### src/rtl/id_ex_stage_if.sv
// Decode-to-EX bundle: decoded instruction, forwarding sources and hazard controls in,
// registered ALU operands and write-back control out.
interface id_ex_stage_if #(
    parameter int XLEN       = 32,
    parameter int REG_ADDR_W = 5
);
    logic                  InValid;
    logic                  Stall;
    logic                  Flush;
    logic [31:0]           Instr;
    logic [XLEN-1:0]       PC;
    logic [XLEN-1:0]       RD1;
    logic [XLEN-1:0]       RD2;
    logic [XLEN-1:0]       Imm;
    logic [REG_ADDR_W-1:0] ExMemRd;
    logic                  ExMemRegWrite;
    logic [XLEN-1:0]       ExMemResult;
    logic [REG_ADDR_W-1:0] MemWbRd;
    logic                  MemWbRegWrite;
    logic [XLEN-1:0]       MemWbResult;

    logic [XLEN-1:0]       A;
    logic [XLEN-1:0]       B;
    logic [3:0]            ALUControl;
    logic [XLEN-1:0]       StoreData;
    logic [REG_ADDR_W-1:0] RdOut;
    logic                  RegWriteOut;
    logic                  OutValid;
    logic                  IllegalInstr;

    modport master (
        output InValid, Stall, Flush, Instr, PC, RD1, RD2, Imm,
               ExMemRd, ExMemRegWrite, ExMemResult, MemWbRd, MemWbRegWrite, MemWbResult,
        input  A, B, ALUControl, StoreData, RdOut, RegWriteOut, OutValid, IllegalInstr
    );

    modport slave (
        input  InValid, Stall, Flush, Instr, PC, RD1, RD2, Imm,
               ExMemRd, ExMemRegWrite, ExMemResult, MemWbRd, MemWbRegWrite, MemWbResult,
        output A, B, ALUControl, StoreData, RdOut, RegWriteOut, OutValid, IllegalInstr
    );
endinterface

### src/rtl/id_ex_stage.sv
// ID/EX pipeline register: decodes ALU control, resolves operand forwarding and
// registers everything so the ALU is fed straight from flops during EX.
module id_ex_stage #(
    parameter int XLEN       = 32,
    parameter int REG_ADDR_W = 5
) (
    input  logic         clk,
    input  logic         rst,
    id_ex_stage_if.slave bus
);
    localparam logic [3:0] ALU_AND  = 4'b0000;
    localparam logic [3:0] ALU_OR   = 4'b0001;
    localparam logic [3:0] ALU_ADD  = 4'b0010;
    localparam logic [3:0] ALU_XOR  = 4'b0011;
    localparam logic [3:0] ALU_SLL  = 4'b0100;
    localparam logic [3:0] ALU_SRL  = 4'b0101;
    localparam logic [3:0] ALU_SUB  = 4'b0110;
    localparam logic [3:0] ALU_SLT  = 4'b0111;
    localparam logic [3:0] ALU_SRA  = 4'b1000;
    localparam logic [3:0] ALU_SLTU = 4'b1001;

    localparam logic [6:0] OP_R     = 7'b0110011;
    localparam logic [6:0] OP_I     = 7'b0010011;
    localparam logic [6:0] OP_LOAD  = 7'b0000011;
    localparam logic [6:0] OP_STORE = 7'b0100011;
    localparam logic [6:0] OP_BR    = 7'b1100011;
    localparam logic [6:0] OP_LUI   = 7'b0110111;
    localparam logic [6:0] OP_AUIPC = 7'b0010111;
    localparam logic [6:0] OP_JAL   = 7'b1101111;
    localparam logic [6:0] OP_JALR  = 7'b1100111;

    logic [6:0]            opcode;
    logic [2:0]            funct3;
    logic [6:0]            funct7;
    logic [REG_ADDR_W-1:0] rd, rs1, rs2;
    logic [XLEN-1:0]       fwd_a, fwd_b;

    logic [XLEN-1:0]       nxt_a, nxt_b;
    logic [3:0]            nxt_ctrl;
    logic                  nxt_regw, nxt_illegal;

    logic [XLEN-1:0]       a_q, b_q, store_q;
    logic [3:0]            ctrl_q;
    logic [REG_ADDR_W-1:0] rd_q;
    logic                  regw_q, valid_q, illegal_q;

    assign opcode = bus.Instr[6:0];
    assign funct3 = bus.Instr[14:12];
    assign funct7 = bus.Instr[31:25];
    assign rd     = bus.Instr[7 +: REG_ADDR_W];
    assign rs1    = bus.Instr[15 +: REG_ADDR_W];
    assign rs2    = bus.Instr[20 +: REG_ADDR_W];

    function automatic logic [3:0] alu_op(input logic [2:0] f3, input logic alt);
        case (f3)
            3'b000:  alu_op = alt ? ALU_SUB : ALU_ADD;
            3'b001:  alu_op = ALU_SLL;
            3'b010:  alu_op = ALU_SLT;
            3'b011:  alu_op = ALU_SLTU;
            3'b100:  alu_op = ALU_XOR;
            3'b101:  alu_op = alt ? ALU_SRA : ALU_SRL;
            3'b110:  alu_op = ALU_OR;
            default: alu_op = ALU_AND;
        endcase
    endfunction

    // EX/MEM is the younger producer, so it is checked first; x0 never forwards.
    always_comb begin
        fwd_a = bus.RD1;
        if (bus.ExMemRegWrite && bus.ExMemRd != '0 && bus.ExMemRd == rs1)
            fwd_a = bus.ExMemResult;
        else if (bus.MemWbRegWrite && bus.MemWbRd != '0 && bus.MemWbRd == rs1)
            fwd_a = bus.MemWbResult;

        fwd_b = bus.RD2;
        if (bus.ExMemRegWrite && bus.ExMemRd != '0 && bus.ExMemRd == rs2)
            fwd_b = bus.ExMemResult;
        else if (bus.MemWbRegWrite && bus.MemWbRd != '0 && bus.MemWbRd == rs2)
            fwd_b = bus.MemWbResult;
    end

    always_comb begin
        nxt_a       = '0;
        nxt_b       = '0;
        nxt_ctrl    = ALU_ADD;
        nxt_regw    = 1'b0;
        nxt_illegal = 1'b0;
        case (opcode)
            OP_R: begin
                nxt_a    = fwd_a;
                nxt_b    = fwd_b;
                nxt_regw = 1'b1;
                nxt_ctrl = alu_op(funct3, funct7[5]);
                if (!(funct7 == 7'b0000000 ||
                      (funct7 == 7'b0100000 && (funct3 == 3'b000 || funct3 == 3'b101))))
                    nxt_illegal = 1'b1;
            end
            OP_I: begin
                nxt_a    = fwd_a;
                nxt_b    = bus.Imm;
                nxt_regw = 1'b1;
                // Instr[30] is immediate data for ADDI; only shifts use it as SRA select.
                nxt_ctrl = alu_op(funct3, (funct3 == 3'b101) && bus.Instr[30]);
            end
            OP_LOAD, OP_STORE: begin
                nxt_a    = fwd_a;
                nxt_b    = bus.Imm;
                nxt_regw = (opcode == OP_LOAD);
            end
            OP_BR: begin
                nxt_a    = fwd_a;
                nxt_b    = fwd_b;
                nxt_ctrl = ALU_SUB;
            end
            OP_LUI: begin
                nxt_b    = bus.Imm;
                nxt_regw = 1'b1;
            end
            OP_AUIPC: begin
                nxt_a    = bus.PC;
                nxt_b    = bus.Imm;
                nxt_regw = 1'b1;
            end
            OP_JAL, OP_JALR: begin
                nxt_a    = bus.PC;
                nxt_b    = XLEN'(4);
                nxt_regw = 1'b1;
            end
            default: nxt_illegal = 1'b1;
        endcase

        if (nxt_illegal) begin
            nxt_a    = '0;
            nxt_b    = '0;
            nxt_ctrl = ALU_ADD;
            nxt_regw = 1'b0;
        end
    end

    always_ff @(posedge clk) begin
        if (rst || bus.Flush) begin
            a_q       <= '0;
            b_q       <= '0;
            store_q   <= '0;
            ctrl_q    <= ALU_ADD;
            rd_q      <= '0;
            regw_q    <= 1'b0;
            valid_q   <= 1'b0;
            illegal_q <= 1'b0;
        end else if (!bus.Stall) begin
            a_q       <= nxt_a;
            b_q       <= nxt_b;
            store_q   <= fwd_b;
            ctrl_q    <= nxt_ctrl;
            rd_q      <= rd;
            regw_q    <= nxt_regw && bus.InValid && (rd != '0);
            valid_q   <= bus.InValid;
            illegal_q <= nxt_illegal;
        end
    end

    assign bus.A            = a_q;
    assign bus.B            = b_q;
    assign bus.StoreData    = store_q;
    assign bus.ALUControl   = ctrl_q;
    assign bus.RdOut        = rd_q;
    assign bus.RegWriteOut  = regw_q;
    assign bus.OutValid     = valid_q;
    assign bus.IllegalInstr = illegal_q;
endmodule
### src/flat_wrapper.sv
// flat-port wrapper written by rule: the top's interface ports become plain ports
module id_ex_stage_flat 
#(
    parameter int XLEN       = 32,
    parameter int REG_ADDR_W = 5
)
  (clk, rst, bus_InValid, bus_Stall, bus_Flush, bus_Instr, bus_PC, bus_RD1, bus_RD2, bus_Imm, bus_ExMemRd, bus_ExMemRegWrite, bus_ExMemResult, bus_MemWbRd, bus_MemWbRegWrite, bus_MemWbResult, bus_A, bus_B, bus_ALUControl, bus_StoreData, bus_RdOut, bus_RegWriteOut, bus_OutValid, bus_IllegalInstr);
  id_ex_stage_if #(.XLEN(XLEN), .REG_ADDR_W(REG_ADDR_W)) bus_i ();
  input  logic clk;
  input  logic rst;
  input wire logic [$bits(bus_i.InValid)-1:0] bus_InValid;
  input wire logic [$bits(bus_i.Stall)-1:0] bus_Stall;
  input wire logic [$bits(bus_i.Flush)-1:0] bus_Flush;
  input wire logic [$bits(bus_i.Instr)-1:0] bus_Instr;
  input wire logic [$bits(bus_i.PC)-1:0] bus_PC;
  input wire logic [$bits(bus_i.RD1)-1:0] bus_RD1;
  input wire logic [$bits(bus_i.RD2)-1:0] bus_RD2;
  input wire logic [$bits(bus_i.Imm)-1:0] bus_Imm;
  input wire logic [$bits(bus_i.ExMemRd)-1:0] bus_ExMemRd;
  input wire logic [$bits(bus_i.ExMemRegWrite)-1:0] bus_ExMemRegWrite;
  input wire logic [$bits(bus_i.ExMemResult)-1:0] bus_ExMemResult;
  input wire logic [$bits(bus_i.MemWbRd)-1:0] bus_MemWbRd;
  input wire logic [$bits(bus_i.MemWbRegWrite)-1:0] bus_MemWbRegWrite;
  input wire logic [$bits(bus_i.MemWbResult)-1:0] bus_MemWbResult;
  output wire logic [$bits(bus_i.A)-1:0] bus_A;
  output wire logic [$bits(bus_i.B)-1:0] bus_B;
  output wire logic [$bits(bus_i.ALUControl)-1:0] bus_ALUControl;
  output wire logic [$bits(bus_i.StoreData)-1:0] bus_StoreData;
  output wire logic [$bits(bus_i.RdOut)-1:0] bus_RdOut;
  output wire logic [$bits(bus_i.RegWriteOut)-1:0] bus_RegWriteOut;
  output wire logic [$bits(bus_i.OutValid)-1:0] bus_OutValid;
  output wire logic [$bits(bus_i.IllegalInstr)-1:0] bus_IllegalInstr;
  assign bus_i.InValid = bus_InValid;
  assign bus_i.Stall = bus_Stall;
  assign bus_i.Flush = bus_Flush;
  assign bus_i.Instr = bus_Instr;
  assign bus_i.PC = bus_PC;
  assign bus_i.RD1 = bus_RD1;
  assign bus_i.RD2 = bus_RD2;
  assign bus_i.Imm = bus_Imm;
  assign bus_i.ExMemRd = bus_ExMemRd;
  assign bus_i.ExMemRegWrite = bus_ExMemRegWrite;
  assign bus_i.ExMemResult = bus_ExMemResult;
  assign bus_i.MemWbRd = bus_MemWbRd;
  assign bus_i.MemWbRegWrite = bus_MemWbRegWrite;
  assign bus_i.MemWbResult = bus_MemWbResult;
  assign bus_A = bus_i.A;
  assign bus_B = bus_i.B;
  assign bus_ALUControl = bus_i.ALUControl;
  assign bus_StoreData = bus_i.StoreData;
  assign bus_RdOut = bus_i.RdOut;
  assign bus_RegWriteOut = bus_i.RegWriteOut;
  assign bus_OutValid = bus_i.OutValid;
  assign bus_IllegalInstr = bus_i.IllegalInstr;
  id_ex_stage #(.XLEN(XLEN), .REG_ADDR_W(REG_ADDR_W)) u_core (.clk(clk), .rst(rst), .bus(bus_i));
endmodule
### config.mk
export PLATFORM = asap7
export DESIGN_NAME = id_ex_stage_flat
export DESIGN_NICKNAME = d
export VERILOG_FILES = /design/src/rtl/id_ex_stage_if.sv /design/src/rtl/id_ex_stage.sv /design/src/flat_wrapper.sv
export SDC_FILE = /design/constraint.sdc
export NUM_CORES = 1
export LEC_CHECK = 0
export BUFFER_PORTS_ARGS = -buffer_cell BUFx2_ASAP7_75t_R
export CAP_MARGIN = 30
export CORE_UTILIZATION = 40
export CORNER = TC
export CTS_CLUSTER_SIZE = 12
export DETAILED_ROUTE_END_ITERATION = 16
export PLACE_DENSITY = 0.73
export SLEW_MARGIN = 10
export SYNTH_ARGS = -nofsm -noshare
export SYNTH_HDL_FRONTEND = slang
export SYNTH_SLANG_ARGS = --single-unit
### constraint.sdc
# times in ps, capacitances in fF
create_clock -name clk -period 300 [get_ports clk]
set_input_delay 60 -clock clk [delete_from_list [all_inputs] [get_ports clk]]
set_output_delay 60 -clock clk [all_outputs]
set_load 1 [all_outputs]
==> results summary, run 1 <==
The footprint of the flip-flops and latches is 31.5 um2. The number of library cell types mapped by synthesis is 32. The detailed-route wire length per cell is 2.76 um. In the global route stage, M2 resource usage came out at 0.280. The detailed-routing iteration count for the pre-antenna-repair pass is 5. Between clock sinks in the finished design, the worst skew comes to 0 ps. STA classifies the critical path endpoint as a flop.

Counting flops and latches in the post-synthesis netlist gives 108. After global routing the overflow that remains totals 0. The die width came out at 18.5 um. The slew at the pin closest to its max-slew limit is 168 ps. The detailed placer's ending HPWL came out at 2.85 mm. The path class of the tightest hold or removal check is in2reg.

The worst supply voltage drop on vdd came out at 3.07 mV. For this configuration, the core starts out at a cell density of 0.409. The worst-case headroom to the max-slew limit came out at 0.474. The wire length of the first global-routing pass is 5.42 mm. In this run the post-CTS setup repair buffer count came out at 0. The area enclosed by the die boundary came out at 342 um2. The M3 global-route usage came out at 0.237. The final critical delay including setup and external delays is 249 ps. The library cell with the largest summed area after synthesis is DFFHQNx1_ASAP7_75t_R. After clock tree synthesis, the flow added hold-fix buffers numbering 0.

In this run the vertical extent of the chip is 18.5 um. The number of antenna-violating nets in the routed design came out at 0. The average via count per standard cell is 7.98. The CTS sink count is 108. Wire segments on M3 add up to 1.63 mm in the final route.

In the final layout, the multi-input gates occupy 65.6 um2. The M2 wire length is 1.26 mm. The average cell area after synthesis is 0.122 um2. At the worst endpoint, the required time is 354 ps. For this run, global-route usage on M4 was measured as 0.0560.

The DRC violation count after routing is 0. By area the synthesized netlist is led by DFFHQNx1_ASAP7_75t_R 29%, AO221x1_ASAP7_75t_R 17%, OA211x2_ASAP7_75t_R 11%, OA21x2_ASAP7_75t_R 9.5%, AND2x2_ASAP7_75t_R 8.7%. For this run, the number of Yosys warnings is 1. The number of endpoints with negative hold slack in the final report came out at 0. The layout has 1,417 filler cells. The number of top-level pins came out at 349.

Input and output buffers added on the ports amount to 348. The final cycle utilization of the critical path came out at 0.830. The run finished with clean final reports. The sequential-to-total area share from yosys stat came out at 0.290. The final estimated routing congestion in global placement is 0.567. The share of synthesized area in the top cell type comes to 0.290.

The area growth from synthesis to layout is 29.3%. The worst-skew pair later-pin latency came out at 70 ps. The max-cap violation count came out at 0. TritonCTS built the clock tree. The data arrival time at the worst-slack endpoint came out at 303 ps. Power spread over the standard cell area amounts to 6470 nW/um2. At the end of the flow, the number of nets in the layout was 1,466. CTS built an H-tree with a depth of 3. Setup repair after global routing left no endpoint under its margin.

The total routed wirelength came out at 3.72 mm. The global-route usage over all layers is 0.126. The initial detailed-routing violation count is 389. The total negative slack for setup checks is 0 ps. The design draws 0.910 mW. The post-cts repair resize count came out at 0. The maximum clock insertion buffer count is 2.

0 antenna diodes ended up in the layout. The max-slew violation total from the final report is 0. The total vias in the final route came out at 10,800.

The M4 wirelength from detailed routing came out at 611 um. The via count of the first global-routing pass is 9,753. The number of core rows came out at 60.

The clock edge transition at the registers on the reported setup and hold paths came out at 34 ps. The core region is 266 um2. The worst-path maximum fanout came out at 18. The upper clock frequency limit is 4.02 GHz. The utilization after layout is 0.529.

The critical path in this run is classified as in2reg. STA classifies the critical path startpoint as an input pin. For this design the static power due to leakage is 144 nW. The largest net degree at the start of global routing came out at 109. The combined area of all synthesized cells came out at 109 um2. The share of layout cells above drive strength 1 is 0.625.

In this run the most used layer during global routing was M2. In this run the clock root is driven by a BUFx4_ASAP7_75t_R. The count of final setup violators came out at 0. After technology mapping, the gate count stands at 892. The number of CTS-inserted buffers is 9.

The post-synthesis net count came out at 1,133.
-- Yosys cell counts --
library cell            n
AO221x1_ASAP7_75t_R   127
INVx1_ASAP7_75t_R     116
AND2x2_ASAP7_75t_R    108
DFFHQNx1_ASAP7_75t_R  108
OA211x2_ASAP7_75t_R   105
OA21x2_ASAP7_75t_R    101
BUFx2_ASAP7_75t_R      81
AND3x1_ASAP7_75t_R     67
XNOR2x2_ASAP7_75t_R    20
AO21x1_ASAP7_75t_R      7
OR2x2_ASAP7_75t_R       6
NAND2x1_ASAP7_75t_R     5
AND4x1_ASAP7_75t_R      4
AND5x1_ASAP7_75t_R      4
NOR2x1_ASAP7_75t_R      4
OR4x1_ASAP7_75t_R       4
AO22x1_ASAP7_75t_R      3
AO32x1_ASAP7_75t_R      2
AOI21x1_ASAP7_75t_R     2
BUFx3_ASAP7_75t_R       2
BUFx4f_ASAP7_75t_R      2
BUFx6f_ASAP7_75t_R      2
NAND3x1_ASAP7_75t_R     2
OAI21x1_ASAP7_75t_R     2
AND5x2_ASAP7_75t_R      1
AO211x2_ASAP7_75t_R     1
AOI221x1_ASAP7_75t_R    1
AOI22x1_ASAP7_75t_R     1
NAND2x2_ASAP7_75t_R     1
OR3x1_ASAP7_75t_R       1
OR5x1_ASAP7_75t_R       1
XOR2x2_ASAP7_75t_R      1
-- cells in the final DEF, fill, tap and decap left out --
master and instances:
AND2x2_ASAP7_75t_R 108, AND3x1_ASAP7_75t_R 67, AND4x1_ASAP7_75t_R 4, AND5x1_ASAP7_75t_R 4
AND5x2_ASAP7_75t_R 1, AO211x2_ASAP7_75t_R 1, AO21x1_ASAP7_75t_R 7, AO221x1_ASAP7_75t_R 127
AO22x1_ASAP7_75t_R 3, AO32x1_ASAP7_75t_R 2, AOI21x1_ASAP7_75t_R 2, AOI221x1_ASAP7_75t_R 1
AOI22x1_ASAP7_75t_R 1, BUFx10_ASAP7_75t_R 2, BUFx2_ASAP7_75t_R 349, BUFx3_ASAP7_75t_R 26
BUFx4_ASAP7_75t_R 9, BUFx6f_ASAP7_75t_R 35, CKINVDCx5p33_ASAP7_75t_R 2, DFFHQNx1_ASAP7_75t_R 108
INVx1_ASAP7_75t_R 116, INVx5_ASAP7_75t_R 1, INVx6_ASAP7_75t_R 1, NAND2x1_ASAP7_75t_R 5
NAND2x2_ASAP7_75t_R 1, NAND3x1_ASAP7_75t_R 2, NOR2x1_ASAP7_75t_R 4, OA211x2_ASAP7_75t_R 105
OA21x2_ASAP7_75t_R 101, OAI21x1_ASAP7_75t_R 2, OR2x2_ASAP7_75t_R 6, OR3x1_ASAP7_75t_R 1
OR4x1_ASAP7_75t_R 4, OR5x1_ASAP7_75t_R 1, XNOR2x2_ASAP7_75t_R 20, XOR2x2_ASAP7_75t_R 1
-- report_power, final --
part | leakage [nW] | internal, mW | total (mW) | switching (mW)
clock | 2.32 | 0.0954 | 0.256 | 0.161
combinational | 118 | 0.119 | 0.223 | 0.104
sequential | 23.7 | 0.429 | 0.431 | 0.00161
-- kinds of logic (layout without fill, tap and decap cells) --
family	count (synthesis)	in the layout	synth area share
AND/OR/NAND/NOR	208	208	0.173
buffers and inverters	203	541	0.107
XOR/XNOR	21	21	0.0310
AO/OA/AOI/OAI	352	352	0.399
flip-flops	108	108	0.290
-- worst paths after layout --
check | startpoint | to | slack (ps) | cells past startpoint
setup / recovery | bus_MemWbRd[4] | u_core.bus.B[13] | 51 | 8
hold / removal | bus_InValid | u_core.bus.RegWriteOut | 31 | 3
setup reg to reg | u_core.bus.A[15] | u_core.bus.A[15] | 144 | 4
hold reg to reg | u_core.bus.IllegalInstr | u_core.bus.IllegalInstr | 69 | 2
-- per-stage QoR --
| stage | cells | setup slack [ps] | area [um2] | hold slack [ps] |
|---|---|---|---|---|
| floorplan | 892 | 0.583 | 109 | 66.5 |
| global placement | 1334 | -18.6 | 138 | 69.5 |
| detailed placement | 1334 | -21.0 | 138 | 69.3 |
| CTS | 1350 | 56.6 | 141 | 29.6 |
| global route | 1350 | 50.0 | 141 | 27.2 |
| finish | 1350 | 51.0 | 141 | 31.2 |
-- state kept, by name, indices dropped and copies added (netlist names) --
register / count
u_core.bus.IllegalInstr: 1
u_core.bus.A: 32
u_core.bus.ALUControl: 4
u_core.bus.RegWriteOut: 1
u_core.bus.RdOut: 5
u_core.bus.B: 32
u_core.bus.OutValid: 1
u_core.bus.StoreData: 32
-- routing by layer --
layer,share of wire,vias to the layer above
M4,0.16,212
M1,-,3968
M2,0.34,5512
M7,0,-
M5,0.059,0
M6,0,0
M3,0.44,1075
-- layout make-up --
type	instances	share of cell area
multi-input cells	581	0.466
repair buffers	409	0.233
flip-flops and latches	108	0.224
inverters	116	0.0361
well taps	120	0.0249
clock buffers	12	0.00995
clock inverters	4	0.00612
-- critical path: stages --
cell                 delay (ps)
BUFx2_ASAP7_75t_R            20
OR4x1_ASAP7_75t_R            40
OA21x2_ASAP7_75t_R           35
NAND3x1_ASAP7_75t_R          24
BUFx6f_ASAP7_75t_R           29
AO221x1_ASAP7_75t_R          36
AO221x1_ASAP7_75t_R          26
OA211x2_ASAP7_75t_R          26
Power figures use the tool's default switching activity.
==> run 2: changes to the inputs <==
PLACE_DENSITY = 0.7   (was 0.73)
clock period = 250 ps   (was 300 ps; I/O delays follow)
==> results summary, run 2 (synthesis results as in run 1) <==
The flow ran to the end, and the final reports show no timing, DRC or antenna violations. The tightest min-delay check is of the in2reg type. The share of layout cells above drive strength 1 is 0.629 (+0.00404). The M4 wirelength from detailed routing is 577 um (-5.6%). The number of top-level pins came out at 349 (unchanged). The cell type group with the largest total delay on the critical path is compound AO/OA/AOI/OAI gates. The upper clock frequency limit came out at 4.14 GHz. The power density over the cells was 8070 nW/um2 (+25%). The clock edge transition at the registers on the reported setup and hold paths is 35 ps (about the same). The M2 wire length came out at 1.33 mm (+5.5%).

The library cell used most frequently in the layout, excluding fill and tap cells, is BUFx2_ASAP7_75t_R. The wire length of the first global-routing pass came out at 5.45 mm (+0.61%). The number of CTS-inserted buffers is 9 (unchanged). The worst setup path is of the in2reg kind. The area growth from synthesis to layout is 30.3%. The hold path startpoint is bus_InValid. The post-cts repair resize count is 0 (unchanged). The worst-path maximum fanout came to 34 (+16). In this run the worst setup path begins at bus_ExMemRd[1]. The initial detailed-routing violation count is 369 (-5.1%).

The total routed wirelength came out at 3.73 mm (+0.19%). The final estimated routing congestion in global placement came out at 0.569 (+0.35%). The worst-skew pair later-pin latency came out at 69 ps (about the same).

The placement-stage worst setup slack came out at -61.4 ps (-40.4 ps). The total of hold buffers inserted after clock tree synthesis is 0 (unchanged). The DRC violation count after routing is 0 (unchanged).

The count of nets after finishing was 1,474 (+0.55%). Traced cell by cell, the critical path runs through BUFx2, XNOR2x2, AND5x2, NAND2x2, BUFx10, OA21x2, AO221x1, OA211x2. The total vias in the final route is 10,700 (-0.33%).

The global-route usage over all layers is 0.127 (+0.00102). The max-slew violation total from the final report is 0 (unchanged). The number of core rows is 60 (unchanged). The highest-delay cell along the critical path is AND5x2_ASAP7_75t_R. The area enclosed by the die boundary is 342 um2 (unchanged). The slew at the pin closest to its max-slew limit is 110 ps (-58.2 ps). The worst setup margin came out at 8.63 ps (-42.4 ps). The via count of the first global-routing pass came out at 9,816 (+0.65%). The number of stages on the worst setup path is 8 (unchanged). The count of final setup violators came out at 0 (unchanged).

The final critical delay including setup and external delays came out at 241 ps. The wire length on M3 came out at 1.59 mm (-2.6%). The number of stages on the worst hold path came out at 3 (unchanged). The largest net degree at the start of global routing is 66 (-39%). The number of port buffers is 348 (unchanged). The detailed-route wire length per cell was 2.74 um (-0.40%). The overall die height is 18.5 um (unchanged).

The max-cap violation count is 0 (unchanged). The highest layer touched by signal routing is M5. The data arrival time at the worst-slack endpoint came to 305 ps (+2 ps). The number of endpoints with negative hold slack in the final report is 0 (unchanged). The total congestion overflow after global routing came out at 0 (unchanged). The final cycle utilization of the critical path came out at 0.965. The H-tree depth is 3 (unchanged). The critical path data required time came to 313 ps (-41 ps). STA classifies the critical path endpoint as a flop. The kind of start point of the critical path is an input pin. The worst supply voltage drop on vdd is 4.16 mV (+35%). The initial core utilization came to 0.409 (unchanged). The count of buffers added by post-CTS timing repair for setup came to 0 (unchanged). The total core area came out at 266 um2 (unchanged). The maximum clock insertion buffer count was 2 (unchanged). The worst hold slack is 19.9 ps (-11.3 ps).

The detailed placer's ending HPWL is 2.86 mm (about the same). Setup repair after global routing left no endpoint under its margin. TritonCTS built the clock tree. The leakage power summed over all cells was 146 nW (+0.79%).

The library cells used most frequently in the layout, excluding fill and tap cells, are 348 x BUFx2_ASAP7_75t_R, 127 x AO221x1_ASAP7_75t_R, 116 x INVx1_ASAP7_75t_R. The CTS sink count came out at 108 (unchanged). In this run the critical register-to-register path is launched from u_core.bus.B[4]. The number of antenna diodes came out at 0 (unchanged).

The tree is rooted in a BUFx4_ASAP7_75t_R. The longest individual stage delay on the worst path came out at 45 ps (+5 ps). The die width was 18.5 um (unchanged).

The number of antenna-violating nets in the routed design came to 0 (unchanged). The total buffers and inverters traversed by the critical path came out at 2 (unchanged). The worst reg2reg path depth came to 4 (unchanged).

The worst-case headroom to the max-slew limit came out at 0.656 (+0.182). The detailed-routing iteration count for the pre-antenna-repair pass is 5 (unchanged). The average via count per standard cell is 7.90 (-0.92%). The worst clock skew is 0 ps (unchanged).
-- run 2: where the power goes --
group | leakage [nW] | internal, mW | switching, mW
combinational | 119 | 0.145 | 0.125
sequential | 23.7 | 0.515 | 0.00192
clock | 3.08 | 0.162 | 0.195
total | 146 | 0.821 | 0.323
-- run 2: final timing paths --
path / end / slack, ps
setup reg to reg: u_core.bus.B[4] / 92
setup / recovery: u_core.bus.B[13] / 9
hold / removal: u_core.bus.RegWriteOut / 20
hold reg to reg: u_core.bus.ALUControl[1] / 68
-- run 2: final cells by class --
class                      count  area, um2
sequential                   108       31.5
inverter                     116       5.07
fill                        1409        124
clock buffer                  12       1.91
tap                          120       3.50
timing repair buffer         417       33.2
clock inverter                 4      0.787
multi-input combinational    581       65.7
-- run 2: metal layers --
metal | up-vias | global-route usage
M1 | 3984 | -
M2 | 5521 | 0.291
M3 | 1008 | 0.231
M4 | 218 | 0.0558
M5 | 0 | 0.0482
M6 | 0 | 0
M7 | - | 0
-- run 2: per-stage QoR --
stage | TNS [ps] | std cells | utilization | area (um2) | power, mW
floorplan | -1961 | 892 | - | 110 | 0.691
global placement | -5312 | 1342 | 0.523 | 139 | 0.808
detailed placement | -5485 | 1342 | 0.523 | 139 | 0.808
CTS | 0 | 1358 | 0.533 | 142 | 1.14
global route | 0 | 1358 | 0.533 | 142 | 1.17
finish | 0 | 1358 | 0.533 | 142 | 1.14
-- run 2: worst reg2reg max path, stage by stage, from the launching register on --
cell	delay, ps
DFFHQNx1_ASAP7_75t_R	57
INVx1_ASAP7_75t_R	15
AND2x2_ASAP7_75t_R	24
AO221x1_ASAP7_75t_R	29
OA211x2_ASAP7_75t_R	35
==> run 3: changes to the inputs <==
clock period = 304 ps   (was 250 ps; I/O delays follow)
==> results summary, run 3 (synthesis results as in run 1) <==
Setup repair after global routing left no endpoint under its margin. The detailed placer's ending HPWL came out at 2.84 mm (-0.66%). The number of stages on the worst hold path came out at 3 (unchanged). The total vias in the final route came to 10,900 (+1.3%). The number of CTS-inserted buffers came out at 9 (unchanged). The setup slack of the worst register-to-register path came out at 147 ps (+55 ps).

The post-synthesis to final-layout area growth is 28.5%. The via count of the first global-routing pass is 9,734 (-0.84%). The number of top-level pins is 349 (unchanged). The worst hold path terminates at u_core.bus.RegWriteOut. The library cell used most frequently in the layout, excluding fill and tap cells, is BUFx2_ASAP7_75t_R. The highest-delay cell along the critical path is AO221x1_ASAP7_75t_R.

The longest individual stage delay on the worst path is 39 ps (-6 ps). The total congestion overflow after global routing is 0 (unchanged). The upper clock frequency limit came out at 3.98 GHz. The number of antenna-violating nets in the routed design is 0 (unchanged). The slew at the pin closest to its max-slew limit came out at 215 ps (+105 ps). The worst setup path is launched from an input pin. The worst setup path is captured at a flop. The largest net degree at the start of global routing came to 109 (+65%). The maximum clock insertion buffer count is 2 (unchanged). The count of buffers added by post-CTS timing repair for setup came out at 0 (unchanged). The max-cap violation count came out at 0 (unchanged).

TritonCTS built the clock tree. The CTS sink count is 108 (unchanged). The total negative slack for setup checks is 0 ps (unchanged). The clock edge transition at the registers on the reported setup and hold paths is 33 ps (-3 ps).

The total core area is 266 um2 (unchanged). The average via count per standard cell is 8.10 (+2.4%). The clock root buffer is BUFx4_ASAP7_75t_R.

The design area is 140 um2 (-1.3%). The critical path data required time came out at 366 ps (+53 ps). The library cells used most frequently in the layout, excluding fill and tap cells, are 350 x BUFx2_ASAP7_75t_R, 127 x AO221x1_ASAP7_75t_R, 116 x INVx1_ASAP7_75t_R. The post-cts repair resize count came to 0 (unchanged). The instance area after placement was 138 um2 (-0.99%). The number of port buffers came to 348 (unchanged).

The max-slew violation total from the final report is 0 (unchanged). The library cell appearing most often on the critical path is AO221x1_ASAP7_75t_R. The initial core utilization came out at 0.409 (unchanged).

The worst reg2reg path depth came out at 4 (unchanged). The worst-case headroom to the max-slew limit is 0.329 (-0.327). The overall power of the completed layout came to 0.924 mW (-19%).

The worst clock skew came out at 0 ps (unchanged). The endpoint of the most critical register-to-register path is u_core.bus.A[10]. The total routed wirelength came out at 3.75 mm (+0.48%). In this run the most critical hold path is launched from bus_InValid. The number of endpoints with negative hold slack in the final report is 0 (unchanged). The worst supply voltage drop on vdd is 3.32 mV (-20%). The area enclosed by the die boundary came out at 342 um2 (unchanged). The category of the critical setup timing path is in2reg. The data arrival time at the worst-slack endpoint came to 313 ps (+9 ps). The beginning of the worst register-to-register path is u_core.bus.A[10]. The count of final setup violators came out at 0 (unchanged). The number of core rows is 60 (unchanged).

The worst-path maximum fanout came out at 18 (-47%). The die width is 18.5 um (unchanged). The detailed-routing iteration count for the pre-antenna-repair pass came to 4 (-1). The share of layout cells above drive strength 1 was 0.623 (-0.00618).

The number of antenna diodes is 0 (unchanged). The power density over the cells is 6610 nW/um2 (-18%). The signal on the critical path passes through BUFx2, OR4x1, OA21x2, AND2x2, BUFx6f, AO221x1, AO221x1, OA211x2. The final estimated routing congestion in global placement was 0.559 (-1.7%). The initial detailed-routing violation count is 482 (+31%). The H-tree depth is 3 (unchanged). The global-route usage over all layers came to 0.126 (-0.00110).

The utilization after layout came out at 0.526 (-0.00718). The detailed-route wire length per cell was 2.79 um (+1.6%). The run finished with clean final reports. The final cycle utilization of the critical path came out at 0.827.

The DRC violation count after routing is 0 (unchanged). The worst-skew pair later-pin latency is 68 ps (about the same). The total of hold buffers inserted after clock tree synthesis is 0 (unchanged).

The number of standard cells in the layout, taps in and fillers out is 1,343 (-1.1%). The leakage power summed over all cells is 144 nW (-1.4%). The overall die height is 18.5 um (unchanged). The min-delay analysis places its worst path in the category in2reg. The worst path needs 251 ps of the cycle, external delays included. The count of nets after finishing came out at 1,460 (-0.95%).

The wire length of the first global-routing pass was 5.42 mm (-0.57%). The post-placement cell count came out at 1,328 (-1.0%).
[run 3: cell count changes in the layout (fill, tap and decap cells not counted), moves of 2 or more]
cell / change
BUFx6f_ASAP7_75t_R: +2
BUFx3_ASAP7_75t_R: -15
AND2x4_ASAP7_75t_R: -2
CKINVDCx5p33_ASAP7_75t_R: -2
INVx3_ASAP7_75t_R: -2
AND2x2_ASAP7_75t_R: +2
BUFx2_ASAP7_75t_R: +2
[run 3: metrics by stage]
stage,setup slack [ps],hold slack [ps]
floorplan,3.78,66.5
CTS,60.4,30.1
detailed placement,-14.3,70.3
finish,52.5,33.0
global route,52.1,27.4
global placement,-13.8,70.1
[run 3: area by class of cell]
cell class	count	area (um2)
Fill cell	1417	126
Multi-Input combinational cell	581	65.6
Timing Repair Buffer	403	32.0
Sequential cell	108	31.5
Inverter	116	5.07
Tap cell	120	3.50
Clock buffer	14	2.06
Clock inverter	1	0.102
[run 3: worst max-delay path by stage]
| stage | startpoint | to | slack, ps | cells after the start |
|---|---|---|---|---|
| 4_1_cts | bus_ExMemRd[2] | u_core.bus.B[13] | 60 | 8 |
| 6_report | bus_ExMemRd[3] | u_core.bus.B[13] | 53 | 8 |
| 3_3_place_gp | bus_MemWbRd[4] | u_core.bus.B[6] | -14 | 8 |
| 2_1_floorplan | bus_Instr[14] | u_core.bus.A[14] | 4 | 8 |
| 5_1_grt | bus_ExMemRd[2] | u_core.bus.B[15] | 52 | 8 |
| 3_5_place_dp | bus_MemWbRd[4] | u_core.bus.B[6] | -14 | 8 |
[run 3: layer usage]
layer  wire [um]  GRT usage  vias to the layer above
M1             -          -                     3955
M2          1330      0.290                     5693
M3          1640      0.234                     1022
M4           568     0.0524                      200
M5           203     0.0417                        2
M6             0          0                        0
M7             0          0                        -
[run 3: report_power, final]
| part | internal [mW] | switching, mW | leakage [nW] | total, mW |
|---|---|---|---|---|
| sequential | 0.424 | 0.00161 | 23.7 | 0.425 |
| combinational | 0.115 | 0.103 | 117 | 0.218 |
| clock | 0.134 | 0.147 | 2.91 | 0.281 |
| total | 0.672 | 0.251 | 144 | 0.924 |
[run 3: worst max-delay path: cells and delay by family]
family,cells,cell delay [ps]
buffers and inverters,2,43
AND/OR/NAND/NOR,2,66
AO/OA/AOI/OAI,4,135
